--- src/rtl/tank_cmd_arbiter.sv ---
// tank_cmd_arbiter
//   Shares one tank move/fire update engine among N_TANKS command sources.
//   Each frame (delimited by tick) every tank is granted at most once.
//   Winners are picked round-robin. Commands are sanitized before issue:
//   more than one direction bit clears the move, and an active fire
//   cooldown clears the fire bit. Non-empty commands go to the engine over
//   valid/ready. Empty commands are dropped and acknowledged immediately.
// Ports
//   clk, reset  clock; synchronous active-high reset
//   tick        one-cycle frame pulse; clears served bits, ages cooldowns
//   req         per-tank request level
//   cmd_flat    tank i command at [5i+4:5i] = {fire, left, up, right, down}
//   ack         one-cycle pulse when tank i's command is issued or dropped
//   eng_valid   command to engine valid
//   eng_ready   engine accept; transfer on eng_valid & eng_ready
//   eng_id      tank index of eng_cmd
//   eng_cmd     sanitized command
//   busy        high while a command is waiting for the engine
module tank_cmd_arbiter #(
  parameter int unsigned N_TANKS       = 4,
  parameter int unsigned ID_W          = 2,
  parameter int unsigned FIRE_COOLDOWN = 8,
  parameter int unsigned CD_W          = 4
) (
  input  logic                 clk,
  input  logic                 reset,
  input  logic                 tick,
  input  logic [N_TANKS-1:0]   req,
  input  logic [5*N_TANKS-1:0] cmd_flat,
  output logic [N_TANKS-1:0]   ack,
  output logic                 eng_valid,
  input  logic                 eng_ready,
  output logic [ID_W-1:0]      eng_id,
  output logic [4:0]           eng_cmd,
  output logic                 busy
);

  typedef enum logic {IDLE, ISSUE} state_t;

  state_t              state, state_next;
  logic [N_TANKS-1:0]  served;
  logic [CD_W-1:0]     cooldown [N_TANKS];
  logic [ID_W-1:0]     rr_ptr;

  logic [N_TANKS-1:0]  elig;
  logic                found;
  logic [ID_W-1:0]     win;
  logic [4:0]          win_cmd;
  logic                win_cd_zero;
  logic [4:0]          san_cmd;
  logic                start_issue;
  logic                drop;
  logic                xfer;
  logic [N_TANKS-1:0]  consumed;

  // Round-robin winner search starting just after rr_ptr.
  always_comb begin
    int unsigned idx;
    idx   = 0;
    elig  = req & ~served;
    found = 1'b0;
    win   = '0;
    for (int unsigned k = 1; k <= N_TANKS; k++) begin
      idx = (32'(rr_ptr) + k) % N_TANKS;
      if (!found && elig[idx]) begin
        found = 1'b1;
        win   = ID_W'(idx);
      end
    end
  end

  // Winner command and sanitization.
  always_comb begin
    win_cmd     = '0;
    win_cd_zero = 1'b1;
    for (int unsigned i = 0; i < N_TANKS; i++) begin
      if (ID_W'(i) == win) begin
        win_cmd     = cmd_flat[5*i +: 5];
        win_cd_zero = (cooldown[i] == '0);
      end
    end
    san_cmd[3:0] = (|(win_cmd[3:0] & (win_cmd[3:0] - 4'd1))) ? 4'b0000 : win_cmd[3:0];
    san_cmd[4]   = win_cmd[4] & win_cd_zero;
  end

  // FSM next-state and outputs.
  always_comb begin
    state_next  = state;
    start_issue = 1'b0;
    drop        = 1'b0;
    xfer        = 1'b0;
    case (state)
      IDLE: begin
        if (found) begin
          if (san_cmd != '0) begin
            start_issue = 1'b1;
            state_next  = ISSUE;
          end else begin
            drop = 1'b1;
          end
        end
      end
      ISSUE: begin
        if (eng_ready) begin
          xfer       = 1'b1;
          state_next = IDLE;
        end
      end
      default: state_next = IDLE;
    endcase
    for (int unsigned i = 0; i < N_TANKS; i++) begin
      consumed[i] = (drop && (win == ID_W'(i))) || (xfer && (eng_id == ID_W'(i)));
    end
    eng_valid = (state == ISSUE);
    busy      = (state == ISSUE);
  end

  always_ff @(posedge clk) begin
    if (reset) state <= IDLE;
    else       state <= state_next;
  end

  always_ff @(posedge clk) begin
    if (reset) begin
      ack     <= '0;
      eng_id  <= '0;
      eng_cmd <= '0;
      served  <= '0;
      rr_ptr  <= ID_W'(N_TANKS - 1);
      for (int unsigned i = 0; i < N_TANKS; i++) cooldown[i] <= '0;
    end else begin
      ack <= consumed;
      if (start_issue) begin
        eng_id  <= win;
        eng_cmd <= san_cmd;
      end
      if (xfer) rr_ptr <= eng_id;
      // The tank consumed this cycle stays served even when tick clears the rest.
      served <= (tick ? '0 : served) | consumed;
      // A cooldown load takes priority over the tick decrement.
      for (int unsigned i = 0; i < N_TANKS; i++) begin
        if (xfer && eng_cmd[4] && (eng_id == ID_W'(i)))
          cooldown[i] <= CD_W'(FIRE_COOLDOWN);
        else if (tick && (cooldown[i] != '0))
          cooldown[i] <= cooldown[i] - CD_W'(1);
      end
    end
  end

endmodule

--- config.mk ---
export PLATFORM = ihp-sg13g2
export DESIGN_NAME = tank_cmd_arbiter
export DESIGN_NICKNAME = d
export VERILOG_FILES = /design/src/rtl/tank_cmd_arbiter.sv
export SDC_FILE = /design/constraint.sdc
export NUM_CORES = 1
export LEC_CHECK = 0
export ABC_AREA = 1
export BUFFER_PORTS_ARGS = -buffer_cell sg13g2_buf_2
export CORE_MARGIN = 20
export CORE_UTILIZATION = 56
export CTS_CLUSTER_DIAMETER = 60
export DETAILED_ROUTE_END_ITERATION = 6
export GPL_ROUTABILITY_DRIVEN = 0
export GPL_TIMING_DRIVEN = 0
export MAX_ROUTING_LAYER = Metal4
export PLACE_DENSITY = 0.88
export SYNTH_ARGS = -nofsm -noshare
export SYNTH_HDL_FRONTEND = slang
export SYNTH_SLANG_ARGS = --single-unit
--- constraint.sdc ---
create_clock -name clk -period 5.65 [get_ports clk]
set_input_delay 1.13 -clock clk [delete_from_list [all_inputs] [get_ports clk]]
set_output_delay 1.13 -clock clk [all_outputs]
set_load 0.03 [all_outputs]
; After elaboration in Yosys (flattened, before gate mapping)
; Memory sizes are Yosys's and may differ from the RTL's.
; Cells that the tools add are included.
[totals]
mem_count = 1
latchBits = 0
mem_bits_ro = 0
inputBits = 28
ramBits = 16
word_cells = 156
regBits = 18
out_inout_bits = 13
[op_classes]
magnitude_cmp = 4
muxes = 74
n_mul = 0
add_sub_neg = 9
n_shift = 0
n_reduce_logical = 39
n_eq_ne = 9
div_mod_pow = 0
bitwise = 14
[memory_table]
columns = memory, words, word_bits, read_ports, rd_ports_with_merged_regs, write_ports, line
row1 = cooldown, 4, 4, 4, 0, 4, 42  ; logic [CD_W-1:0] cooldown [N_TANKS];
[ops]
columns = operator, count
row1 = $mux W1, 51
row2 = $mux W4, 10
row3 = $logic_and A1 B1 Y1, 20
row4 = $mux W5, 4
row5 = $sub A4 B1 Y4 const B, 5
row6 = $logic_not A4 Y1, 4
row7 = $reduce_bool A4 Y1, 4
row8 = $lt A2 B3 Y1 const B, 4
row9 = $and A4 B4 Y4, 2
row10 = $bmux W1 S2, 4
row11 = $eq A2 B2 Y1 const B, 4
row12 = $mux W2, 4
row13 = $or A1 B1 Y1, 8
row14 = $reduce_bool A5 Y1, 1
row15 = $add A2 B1 Y2 const B, 2
row16 = $add A2 B2 Y2 const B, 2
row17 = $eq A2 B1 Y1 const B, 2
row18 = $eq A2 B2 Y1 const A, 2
row19 = $logic_not A2 Y1, 2
row20 = $logic_or A1 B1 Y1, 4
row21 = $not A4 Y4, 1
row22 = $or A4 B4 Y4, 1
row23 = $reduce_or A4 Y1, 1
row24 = $logic_not A1 Y1, 3
row25 = 4 further kinds, 4

; Logic depth before layout (Yosys ltp)
; Gate-level depths: netlist of the first run.
[logic_depth]
depth_word = 30
mapped_depth = 22
depth_no_buf = 22

; Worst setup path after synthesis of the first run
; Ideal clock, no wire load.
[synth_timing]
kind = input port to flip-flop
start = input port req[3]
end = register eng_id[1]
setup_time_ns = 0.127
n_path_buf = 1
cell_stages = 20
arrival_ns = 2.547
slack_ns = 2.976
required_ns = 5.523
cell_sequence = nand2_1 nand2_1 nand2_1 nand2_1 nor2_1 nand2_1 nand3_1 nand2_2 buf_8 nand3_1 nand2_1 nor2_1 nand3_1 nand2_2 nand3_1 nand2_2 nand2_2 inv_4 nor2_1 nor3_2
[synth_between]
elab_chain_cells = 26
elab_cells_between_ends = 44
classes_between = add/sub: 1 / eq/ne: 3 / mux: 28 / bitwise: 3 / reduce/logical: 9
[synth_lines]
columns = element, line
row1 = start: declaration, 28  ; input logic [N_TANKS-1:0] req,
row2 = $and A4 B4 Y4 *, 60  ; elig = req & ~served;
row3 = $bmux W1 S2, 65  ; if (!found && elig[idx]) begin
row4 = $mux W1 (implied by the code), 65
row5 = $mux W1, 65
row6 = $logic_not A1 Y1, 65
row7 = $logic_and A1 B1 Y1, 65
row8 = $mux W1, 65
row9 = $logic_not A1 Y1, 65
row10 = (+10 left out), n/a
row11 = $sub A4 B1 Y4, 82  ; san_cmd[3:0] = (|(win_cmd[3:0] & (win_cmd[3:0] - 4'd1))) ? 4'b0000 : win_cmd[3:0];
row12 = $and A4 B4 Y4, 82
row13 = $reduce_or A4 Y1, 82
row14 = $mux W4, 82
row15 = $reduce_bool A5 Y1, 95  ; if (san_cmd != '0) begin
row16 = $mux W1, 95
row17 = $mux W1, 94  ; if (found) begin
row18 = $mux W1, 92  ; case (state)
row19 = end signal: assignment, 134  ; eng_id <= win;
row20 = end: declaration, 33  ; output logic [ID_W-1:0] eng_id,
; Mark *: on every way between the ends. The rest lies on a longest branch, timed or not. The select of a mux whose other input is x is not followed.
; A chain may end at the register's enable or synchronous reset.

; Final worst setup path of the first run
[layout_timing]
start = input port req[3]
end = register eng_cmd[0]
[layout_between]
elab_chain_cells = 26
elab_cells_between_ends = 44
classes_between = add/sub: 1 / eq/ne: 3 / mux: 28 / bitwise: 3 / reduce/logical: 9
[layout_lines]
columns = element, line
row1 = $and A4 B4 Y4 *, 60
row2 = $bmux W1 S2, 65
row3 = $mux W1 (implied by the code), 65
row4 = $mux W1, 65
row5 = $logic_not A1 Y1, 65
row6 = $logic_and A1 B1 Y1, 65
row7 = $mux W1, 65
row8 = $logic_not A1 Y1, 65
row9 = (+10 left out), n/a
row10 = $sub A4 B1 Y4, 82
row11 = $and A4 B4 Y4, 82
row12 = $reduce_or A4 Y1, 82
row13 = $mux W4, 82
row14 = $reduce_bool A5 Y1, 95
row15 = $mux W1, 95
row16 = $mux W1, 94
row17 = $mux W1, 92
row18 = end signal: assignment, 135  ; eng_cmd <= san_cmd;
row19 = end: declaration, 34  ; output logic [4:0] eng_cmd,
; Marks and branches as above.

==> metrics, run 1 <==
detailed-route wire length=7281 um; max-cap viol count=0; final net count=453; antenna cell count=0; commonest non-fill, non-tap cell in the layout=nand2_1; leakage power total=133.1 nW; Wirelength per Cell=16.97 um; Crit Path Category=in -> reg; Max-slew headroom=88.78%; Switching Share=around two fifths; Syn Std Cell Area=4119 sq um; Reg2Reg Depth=22; Starting Density=between 60 and 70%; CP top delay family=simple AND/OR/NAND/NOR gates; Seq. cell area=roughly 1700 sq um; H-tree depth=3; cell repeated most along the worst path=nand2_2; IO Port Bufs=40; CTS sink cnt=34; CP cell instances=buf_2 -> nand2_1 -> nand2_1 -> nand2_1 -> nand2b_1 -> nand2_2 -> nand2_2 -> nand3_1 -> nand2_2 -> buf_8 -> buf_1 -> nor2_2 -> nand2_2 -> nand2_1 -> nor2_1 -> nand3_1 -> nand2_2 -> nand3_1 -> nand2_2 -> nand2_2 -> buf_1 -> inv_4 -> nor2_1 -> nor3_2; Die X=125.8 um; Place WS=2.366 ns; Buf+Inv Stages, Crit Path=5; DR vias=2174; fin crit share=54.07%; Die Y-Extent=approximately 130 um; Cells after Synth=approximately 340; number of global-route vias before repair=2168; Fill cells=~370; worst path required time=5.74 ns; Worst Setup Start Kind=input port; Crit. End Element=register; wl on Metal2=4276 um; slowest cell on the critical path=nand3_1; Area Overhead vs Synth=19.65%; Synth Warn #=1; Logic pwr share=48.6%; register area share after synthesis=between 40% and 50%; initial antenna violation count=0; die area=15820 sq um; post-CTS sizing=0; Post-CTS Setup Bufs=0; Via density=5.068; Slew Limit Fails=0; Tapcell Cnt=0; post-route ant nets=0; first-pass GRT wire length=12050 um; Iter 0 DRT Violations=83; Seq cells post-synth=34; Worst Setup Slack, final=roughly 2.6 ns; CTS tree=built; Pwr per Cell Area=233.1 nW/um^2; crit path DAT=between 3 and 4 ns; Max Root-Sink Buffers=2; fin crit period=3.055 ns; WHS Path Cells=1; design internal power=701.6 uW; top-level I/O count=41; Post-Route Setup TNS=0 ns; post-detail-place hpwl=~6100 um; VDD IR-drop max=roughly 3.3 mV; CTS buffer count=9; Rows=21; DRC viols=0; Crit path largest cell delay=between 0.2 and 0.25 ns; Sequential Power Share=41.1%; Hold Vio Cnt, Final=0; worst hold path type=reg -> reg; clock slew at reported path FFs=~0.040 ns; Clk pwr share=10.3%; pins over their fanout limit=0; Critical Path Fanout Max=8; Yosys cell types=25; Top FF cell, synth=dfrbpq_1; share of cells above drive strength 1=16.78%; actual slew at the worst max-slew pin=between 0.2 and 0.3 ns; Clk Latency, worst-skew pair=0.22 ns; final global-route overflow total=0; drt pass-1 iters=4; final setup vio count=0; sw power=447.0 uW; most frequent cells in the layout=nand2_1, inv_1, nor2_1; area of the multi-input gates=~2000 sq um; Critical Path Stages=24; hold_buf cts=0; DR WL Metal3=2830 um; RSZ-0062 raised after global routing=false; largest net degree at the start of global routing=9; fmax=~330 MHz; status=finished, final reports clean; gr usage total=around 9.3%; Post-Syn Area per Cell=12.29 sq um; Core ar.=6782 sq um; clock root cell=buf_4; clock skew=0.004952 ns; Metal4 Wirelength=175 um
## area by class of cell
cell class	count	area share [%]
Timing Repair Buffer	46	8.247
Sequential cell	34	33.80
Tie cell	34	5.007
Clock inverter	6	0.6627
Inverter	52	5.854
Buffer	7	2.025
Clock buffer	9	2.651
Multi-Input combinational cell	241	41.75
## state kept, by name, summed over array words and instances (netlist names)
register / count
ack: 4
busy: 1
cooldown: 16
eng_cmd: 5
eng_id: 2
rr_ptr: 2
served: 4
## through the flow
stage | instances | utilization [%] | hold slack, ns | power, mW | cell area (sq um)
floorplan | 368 | - | 0.2601 | 0.9016 | 4358
global placement | 408 | 69.61 | 0.2781 | 1.005 | 4721
detailed placement | 414 | 70.25 | 0.2853 | 1.032 | 4765
CTS | 429 | 72.66 | 0.2973 | 1.153 | 4928
global route | 429 | 72.66 | 0.3151 | 1.243 | 4928
finish | 429 | 72.66 | 0.2985 | 1.149 | 4928
## synthesized netlist by cell type (2+ instances only)
cell type | instances | area, sq um
a21oi_1 | 10 | 90.72
a22oi_1 | 2 | 21.70
buf_1 | 4 | 29.03
buf_8 | 3 | 70.76
dfrbpq_1 | 34 | 1666
inv_1 | 51 | 277.6
nand2_1 | 77 | 558.8
nand2_2 | 8 | 87.09
nand2b_1 | 5 | 45.36
nand3_1 | 34 | 308.4
nand4_1 | 6 | 65.32
nor2_1 | 50 | 362.9
nor2_2 | 3 | 32.66
nor2b_1 | 2 | 18.14
nor3_1 | 9 | 81.65
nor3_2 | 6 | 97.98
o21ai_1 | 23 | 208.7
## kinds of logic (layout without fill, tap and decap cells)
family	Yosys count	count (layout)	synth area share [%]
AND/OR/NAND/NOR	203	203	41.15
buffers and inverters	59	120	9.427
AO/OA/AOI/OAI	37	37	8.456
flip-flops	34	34	40.44
other	1	34	0.1762
XOR/XNOR	1	1	0.3524
## layer usage
metal | share of wire, % | up-vias | GRT usage [%]
Metal3 | 39 | 43 | 9.570
Metal4 | 2.4 | 0 | 0
Metal2 | 59 | 889 | 18.21
Metal1 | - | 1242 | -
Metal5 | 0 | - | -
## power by group through the flow
stage / registers [mW] / clock network (mW) / logic [mW]
after floorplan: 0.490 / 0 / 0.412
after global placement: 0.474 / 0 / 0.531
after detailed placement: 0.477 / 0 / 0.556
after CTS: 0.473 / 0.122 / 0.558
after global routing: 0.478 / 0.131 / 0.634
final: 0.472 / 0.119 / 0.558
## worst paths after layout
path / start / end / slack, ns
max: req[3] / eng_cmd[0] / 2.60
min: cooldown[3][2] / cooldown[3][2] / 0.30
max reg2reg: rr_ptr[0] / eng_cmd[0] / 2.99
min reg2reg: cooldown[3][2] / cooldown[3][2] / 0.30
No activity file was read; power rests on OpenSTA's default activity.
==> run 2, diff against run 1 <==
--- a/config.mk
+++ b/config.mk
@@ -5,7 +5,7 @@
 export SDC_FILE = /design/constraint.sdc
 export NUM_CORES = 1
 export LEC_CHECK = 0
-export ABC_AREA = 1
+export ABC_AREA = 0
 export BUFFER_PORTS_ARGS = -buffer_cell sg13g2_buf_2
 export CORE_MARGIN = 20
 export CORE_UTILIZATION = 56
@@ -14,7 +14,7 @@
 export GPL_ROUTABILITY_DRIVEN = 0
 export GPL_TIMING_DRIVEN = 0
 export MAX_ROUTING_LAYER = Metal4
-export PLACE_DENSITY = 0.88
+export PLACE_DENSITY = 0.89
 export SYNTH_ARGS = -nofsm -noshare
 export SYNTH_HDL_FRONTEND = slang
 export SYNTH_SLANG_ARGS = --single-unit
==> constraint.sdc (replaced) <==
create_clock -name clk -period 3.06 [get_ports clk]
set_input_delay 0.612 -clock clk [delete_from_list [all_inputs] [get_ports clk]]
set_output_delay 0.612 -clock clk [all_outputs]
set_load 0.03 [all_outputs]
==> run 2 against run 1 <==
Against the previous run: combinational power up 3%; synthesized area decreased by 11%; largest cell class unchanged; critical endpoint is now eng_cmd[1]; via count down 19%; synthesized cell count is 33% lower; critical path type unchanged; clock skew increased by 0.0017 ns; worst hold slack got worse by 0.0042 ns.
==> metrics, run 2 <==
status=finished, final reports clean; CP top delay family=compound AO/OA/AOI/OAI gates; fmax=360.7 MHz; Crit. End Element=register; RSZ-0062 raised after global routing=false; Max Root-Sink Buffers=2; die area=14660 sq um; top post-synthesis cells by area=dfrbpq_1, mux4_1, a21oi_1, mux2_1, nor2_1; Crit path largest cell delay=0.39 ns; worst hold path type=reg -> reg; worst path required time=3.16 ns; max reg flops=16; actual slew at the worst max-slew pin=0.3336 ns; Core ar.=6096 sq um; Logic pwr share=37.0%; slowest cell on the critical path=mux4_1; Slew Limit Fails=0; Critical Path Fanout Max=8; clock slew at reported path FFs=0.04 ns; Area Overhead vs Synth=21.73%; final global-route overflow total=0; Crit Path Category=in -> reg; Post-Syn Area per Cell=16.51 sq um; fin crit period=between 2 and 3 ns; Post-Route Setup TNS=0 ns; largest net degree at the start of global routing=9; CTS buffer count=9; Iter 0 DRT Violations=around 120; Wirelength per Cell=22.34 um; Switching Share=between 20% and 30%; Worst Setup Start Kind=input port; drt pass-1 iters=4; utilization after layout=73.51%; antenna cell count=0; Rows=20; Cells after Synth=223; Tapcell Cnt=0; gr usage total=10.04%; most frequent cells in the layout=buf_2, dfrbpq_1, tiehi; FF-to-FF setup slack=~0.59 ns; Synth Warn #=1; clock root cell=buf_4; Post-CTS Setup Bufs=0; post-synth top area share=45.25%; post-CTS sizing=0; Seq cells post-synth=34; Pwr per Cell Area=345.4 nW/um^2; Clk Latency, worst-skew pair=0.22 ns; final setup vio count=0; number of global-route vias before repair=1875; CTS sink cnt=34; post-route ant nets=0; Hold Vio Cnt, Final=0; first-pass GRT wire length=about 12000 um; count leader, synth=dfrbpq_1; final net count=340; Max-slew headroom=86.70%; post-detail-place hpwl=5724 um; initial antenna violation count=0; leakage power total=124.6 nW; detailed-route wire length=a little over 7000 um; clock skew=0.006681 ns; commonest non-fill, non-tap cell in the layout=buf_2; max-cap viol count=0; most frequent cells after synthesis=dfrbpq_1, nor2_1, a21oi_1; top-level I/O count=41; CTS tree=built; Synth area leader=dfrbpq_1; Yosys cell types=32; H-tree depth=3; register area share after synthesis=between 40% and 50%; Clk pwr share=14.3%; hold_buf cts=0; CP cell instances=buf_2 -> nor2b_2 -> a21o_1 -> o21ai_1 -> a221oi_1 -> buf_8 -> buf_1 -> mux4_1 -> nor4_2 -> o21ai_1 -> and2_1 -> buf_8 -> mux2_1; VDD IR-drop max=3.629 mV; fin crit share=90.59%; DR vias=1752; top flop regs=cooldown x16, eng_cmd x5; IO Port Bufs=39; Fill cells=around 280; Die Y-Extent=121.1 um; Top FF cell, synth=dfrbpq_1; sw power=450.9 uW; Die X=121.1 um; pins over their fanout limit=0; Syn Std Cell Area=3681 sq um; Buf+Inv Stages, Crit Path=4; crit path DAT=2.88 ns; design internal power=1.097 mW; Starting Density=60.39%; Sequential Power Share=48.7%; share of cells above drive strength 1=about a fifth; register name with the most flops=cooldown; DRC viols=0; Via density=between 5 and 6
## run 2: cell types whose count changed after synthesis, sizes merged, moves of 6 or more
cell    delta
nor2b      +9
o21ai     -13
and2       +8
nand2     -67
nor2      -33
nand2b     +7
a21oi      +9
mux4       +7
nand3     -29
nor4       +8
mux2       +8
inv       -34
nor3       -6
## run 2: final timing paths
| kind | depth (start not counted) | from | endpoint |
|---|---|---|---|
| min | 2 | served[2] | served[2] |
| min reg2reg | 2 | served[2] | served[2] |
| max reg2reg | 12 | served[0] | eng_cmd[1] |
| max | 13 | req[0] | eng_cmd[1] |
## run 2: power by group through the flow
stage	clock [mW]	sequential (mW)	combinational, mW
after floorplan	0	0.791	0.393
after global placement	0	0.758	0.541
after detailed placement	0	0.761	0.565
after CTS	0.226	0.753	0.569
after global routing	0.245	0.762	0.615
final	0.222	0.754	0.572
## run 2: cell type report
| class | count | area (sq um) | area share, % |
|---|---|---|---|
| Buffer | 8 | 119.8 | 2.672 |
| Multi-Input combinational cell | 162 | 1791 | 39.96 |
| Tie cell | 34 | 246.8 | 5.506 |
| Inverter | 18 | 97.98 | 2.186 |
| Timing Repair Buffer | 45 | 397.4 | 8.866 |
| Sequential cell | 34 | 1666 | 37.17 |
| Clock inverter | 6 | 32.66 | 0.7287 |
| Clock buffer | 9 | 130.6 | 2.915 |
## run 2: worst reg2reg max path, stage by stage, from the launching register on
cell      delay (ns)
dfrbpq_1        0.19
nor2b_2         0.11
a21o_1          0.14
o21ai_1         0.05
a221oi_1        0.22
buf_8           0.13
buf_1           0.28
mux4_1          0.39
nor4_2          0.27
o21ai_1         0.22
and2_1          0.15
buf_8           0.09
mux2_1          0.13
## run 2: stage by stage
| step | area (sq um) | total power, mW | hold WS (ns) | setup slack [ns] | instances |
|---|---|---|---|---|---|
| detailed placement | 4318 | 1.325 | 0.2854 | 0.1149 | 301 |
| global route | 4482 | 1.623 | 0.3176 | 0.1999 | 316 |
| global placement | 4275 | 1.299 | 0.2783 | 0.4579 | 295 |
| finish | 4482 | 1.548 | 0.2943 | 0.2879 | 316 |
| floorplan | 3921 | 1.185 | 0.2671 | 0.7182 | 256 |
| CTS | 4482 | 1.548 | 0.2958 | 0.3200 | 316 |
## run 2: logic make-up (layout without fill, tap and decap cells)
group	Yosys count	after routing	synth area share, %
other	1	34	0.1972
AOI/OAI and AO/OA	40	40	10.79
and+or+nand+nor	106	106	26.27
muxes	15	15	11.19
buffers and inverters	26	86	5.915
DFF	34	34	45.25
xor gates and xnor gates	1	1	0.3943
## run 2: per-layer routing
layer / part of all wire [%] / vias up / track usage [%] / wire length, um
Metal4: 2.5 / 0 / 0.09872 / 177
Metal1: - / 962 / - / -
Metal2: 54 / 754 / 18.79 / 3845
Metal3: 43 / 36 / 10.94 / 3037
Metal5: 0 / - / - / 0
==> run 3, diff against run 2 <==
--- a/config.mk
+++ b/config.mk
@@ -8,13 +8,14 @@
 export ABC_AREA = 0
 export BUFFER_PORTS_ARGS = -buffer_cell sg13g2_buf_2
 export CORE_MARGIN = 20
-export CORE_UTILIZATION = 56
+export CORE_UTILIZATION = 51
 export CTS_CLUSTER_DIAMETER = 60
 export DETAILED_ROUTE_END_ITERATION = 6
 export GPL_ROUTABILITY_DRIVEN = 0
 export GPL_TIMING_DRIVEN = 0
+export HOLD_SLACK_MARGIN = 0.02
 export MAX_ROUTING_LAYER = Metal4
-export PLACE_DENSITY = 0.89
+export PLACE_DENSITY = 0.86
 export SYNTH_ARGS = -nofsm -noshare
 export SYNTH_HDL_FRONTEND = slang
 export SYNTH_SLANG_ARGS = --single-unit
==> constraint.sdc (replaced) <==
create_clock -name clk -period 2.4 [get_ports clk]
set_input_delay 0.48 -clock clk [delete_from_list [all_inputs] [get_ports clk]]
set_output_delay 0.48 -clock clk [all_outputs]
set_load 0.01 [all_outputs]
==> run 3 against run 2 <==
Against the previous run: worst hold slack better by 0.011 ns; utilization shrank 5.4 points; first-iteration DRC count down 18%; power increased by 27%; clock-buffer cell count unchanged; sequential power is 28% higher; wire length up 0.28%; final area rose by 1.9%; worst setup slack got worse by 0.13 ns.
==> metrics, run 3 (synthesis gave the netlist of run 2 again) <==
utilization after layout=68.07%; Hold Slack=0.3052 ns; final std cells w/o fill=325; fin crit period=2.240 ns; antenna cell count=0; clock skew=0.003809 ns; share of cells above drive strength 1=18.77%; Crit. End Element=register; Max-slew headroom=89.66%; most frequent cells in the layout=buf_2, dfrbpq_1, tiehi; initial antenna violation count=0; CTS tree=built; Logic pwr share=36.2%; Crit Path Category=in -> reg; largest net degree at the start of global routing=9; worst hold path type=reg -> reg; die area=15620 sq um; Clk pwr share=between 10 and 15%; Critical Path Fanout Max=8; Switching Share=27.51%; clock root cell=buf_4; max-cap viol count=0; Place WS=-0.4247 ns; dpl cells=~300; number of global-route vias before repair=1870; fmax=446.4 MHz; status=finished, final reports clean; Final Cell Area=roughly 4600 sq um; first-pass GRT wire length=11400 um; Die Y-Extent=125.0 um; Max Root-Sink Buffers=2; final net count=between 300 and 400; placed cell areas=4318 sq um; Sequential Power Share=49.2%; crit path DAT=2.35 ns; commonest non-fill, non-tap cell in the layout=buf_2; drt pass-1 iters=4; top-level I/O count=41; RSZ-0062 raised after global routing=false; Rows=21; max reg flops=16; Starting Density=54.90%; Tapcell Cnt=0; Die X=about 120 um; post-route ant nets=0; H-tree depth=3; Wirelength per Cell=21.78 um; Pwr per Cell Area=429.2 nW/um^2; hold_buf cts=0; Tot Pwr=1.959 mW; IO Port Bufs=39; DR vias=around 1800; Iter 0 DRT Violations=101; clock slew at reported path FFs=0.04 ns; Clk Latency, worst-skew pair=0.22 ns; worst path required time=2.51 ns; CTS sink cnt=34; Worst Setup Start Kind=input port; fin crit share=93.35%; final global-route overflow total=0; register name with the most flops=cooldown; Post-Route Setup TNS=0 ns; final setup vio count=0; DRC viols=0; design internal power=1.420 mW; post-detail-place hpwl=between 5000 and 6000 um; CTS buffer count=9; gr usage total=9.201%; Area Overhead vs Synth=24.00%; actual slew at the worst max-slew pin=about 0.26 ns; sw power=approximately 540 uW; Hold Vio Cnt, Final=0; pins over their fanout limit=0; Core ar.=6706 sq um; Slew Limit Fails=0; FF-to-FF setup slack=0.32 ns; Via density=5.532; leakage power total=157.1 nW; top flop regs=cooldown x16, eng_cmd x5; Worst Setup Slack, final=about 0.16 ns; VDD IR-drop max=around 6.1 mV; detailed-route wire length=7080 um
==> run 3: power by group through the flow <==
stage          Combinational, mW  Sequential (mW)  Clock, mW
6_report                   0.710            0.963      0.286
5_1_grt                    0.772            0.973      0.319
4_1_cts                    0.687            0.963      0.294
3_5_place_dp               0.670            0.972          0
3_3_place_gp               0.645            0.967          0
2_1_floorplan              0.496            0.969          0
==> run 3: final timing paths <==
kind / from / end / cells after the start
max: req[0] / eng_cmd[1] / 14
min reg2reg: served[1] / served[1] / 2
min: served[1] / served[1] / 2
max reg2reg: served[0] / eng_cmd[1] / 13
==> run 3: repair_timing <==
item,in CTS,in global routing
setup buffers,5,4
pin swaps,2,2
gates resized for setup,1,2
setup endpoints to repair,10,10
==> run 3: final cells by class <==
class                      count  area (sq um)
buffer                         8         119.8
clock buffer                   9         130.6
clock inverter                 6         32.66
fill                         339          2141
inverter                      18         97.98
multi-input combinational    162          1802
sequential                    34          1666
tie                           34         246.8
timing repair buffer          54         469.9
==> run 3: worst max-delay path, cell delays in order <==
cell and delay (ns):
buf_2 0.05, nor2b_2 0.15, a21o_1 0.13, o21ai_1 0.05
a221oi_1 0.21, buf_8 0.13, buf_4 0.14, mux4_1 0.28
buf_1 0.10, nor4_2 0.12, o21ai_1 0.15, and2_1 0.13
buf_8 0.09, mux2_1 0.13
==> run 3: per-layer routing <==
layer	up-vias	GRT usage [%]	part of all wire, %	wire, um
Metal5	-	-	0	0
Metal1	979	-	-	-
Metal2	770	17.13	54	3810
Metal4	0	0	4.1	290
Metal3	49	10.16	42	2979
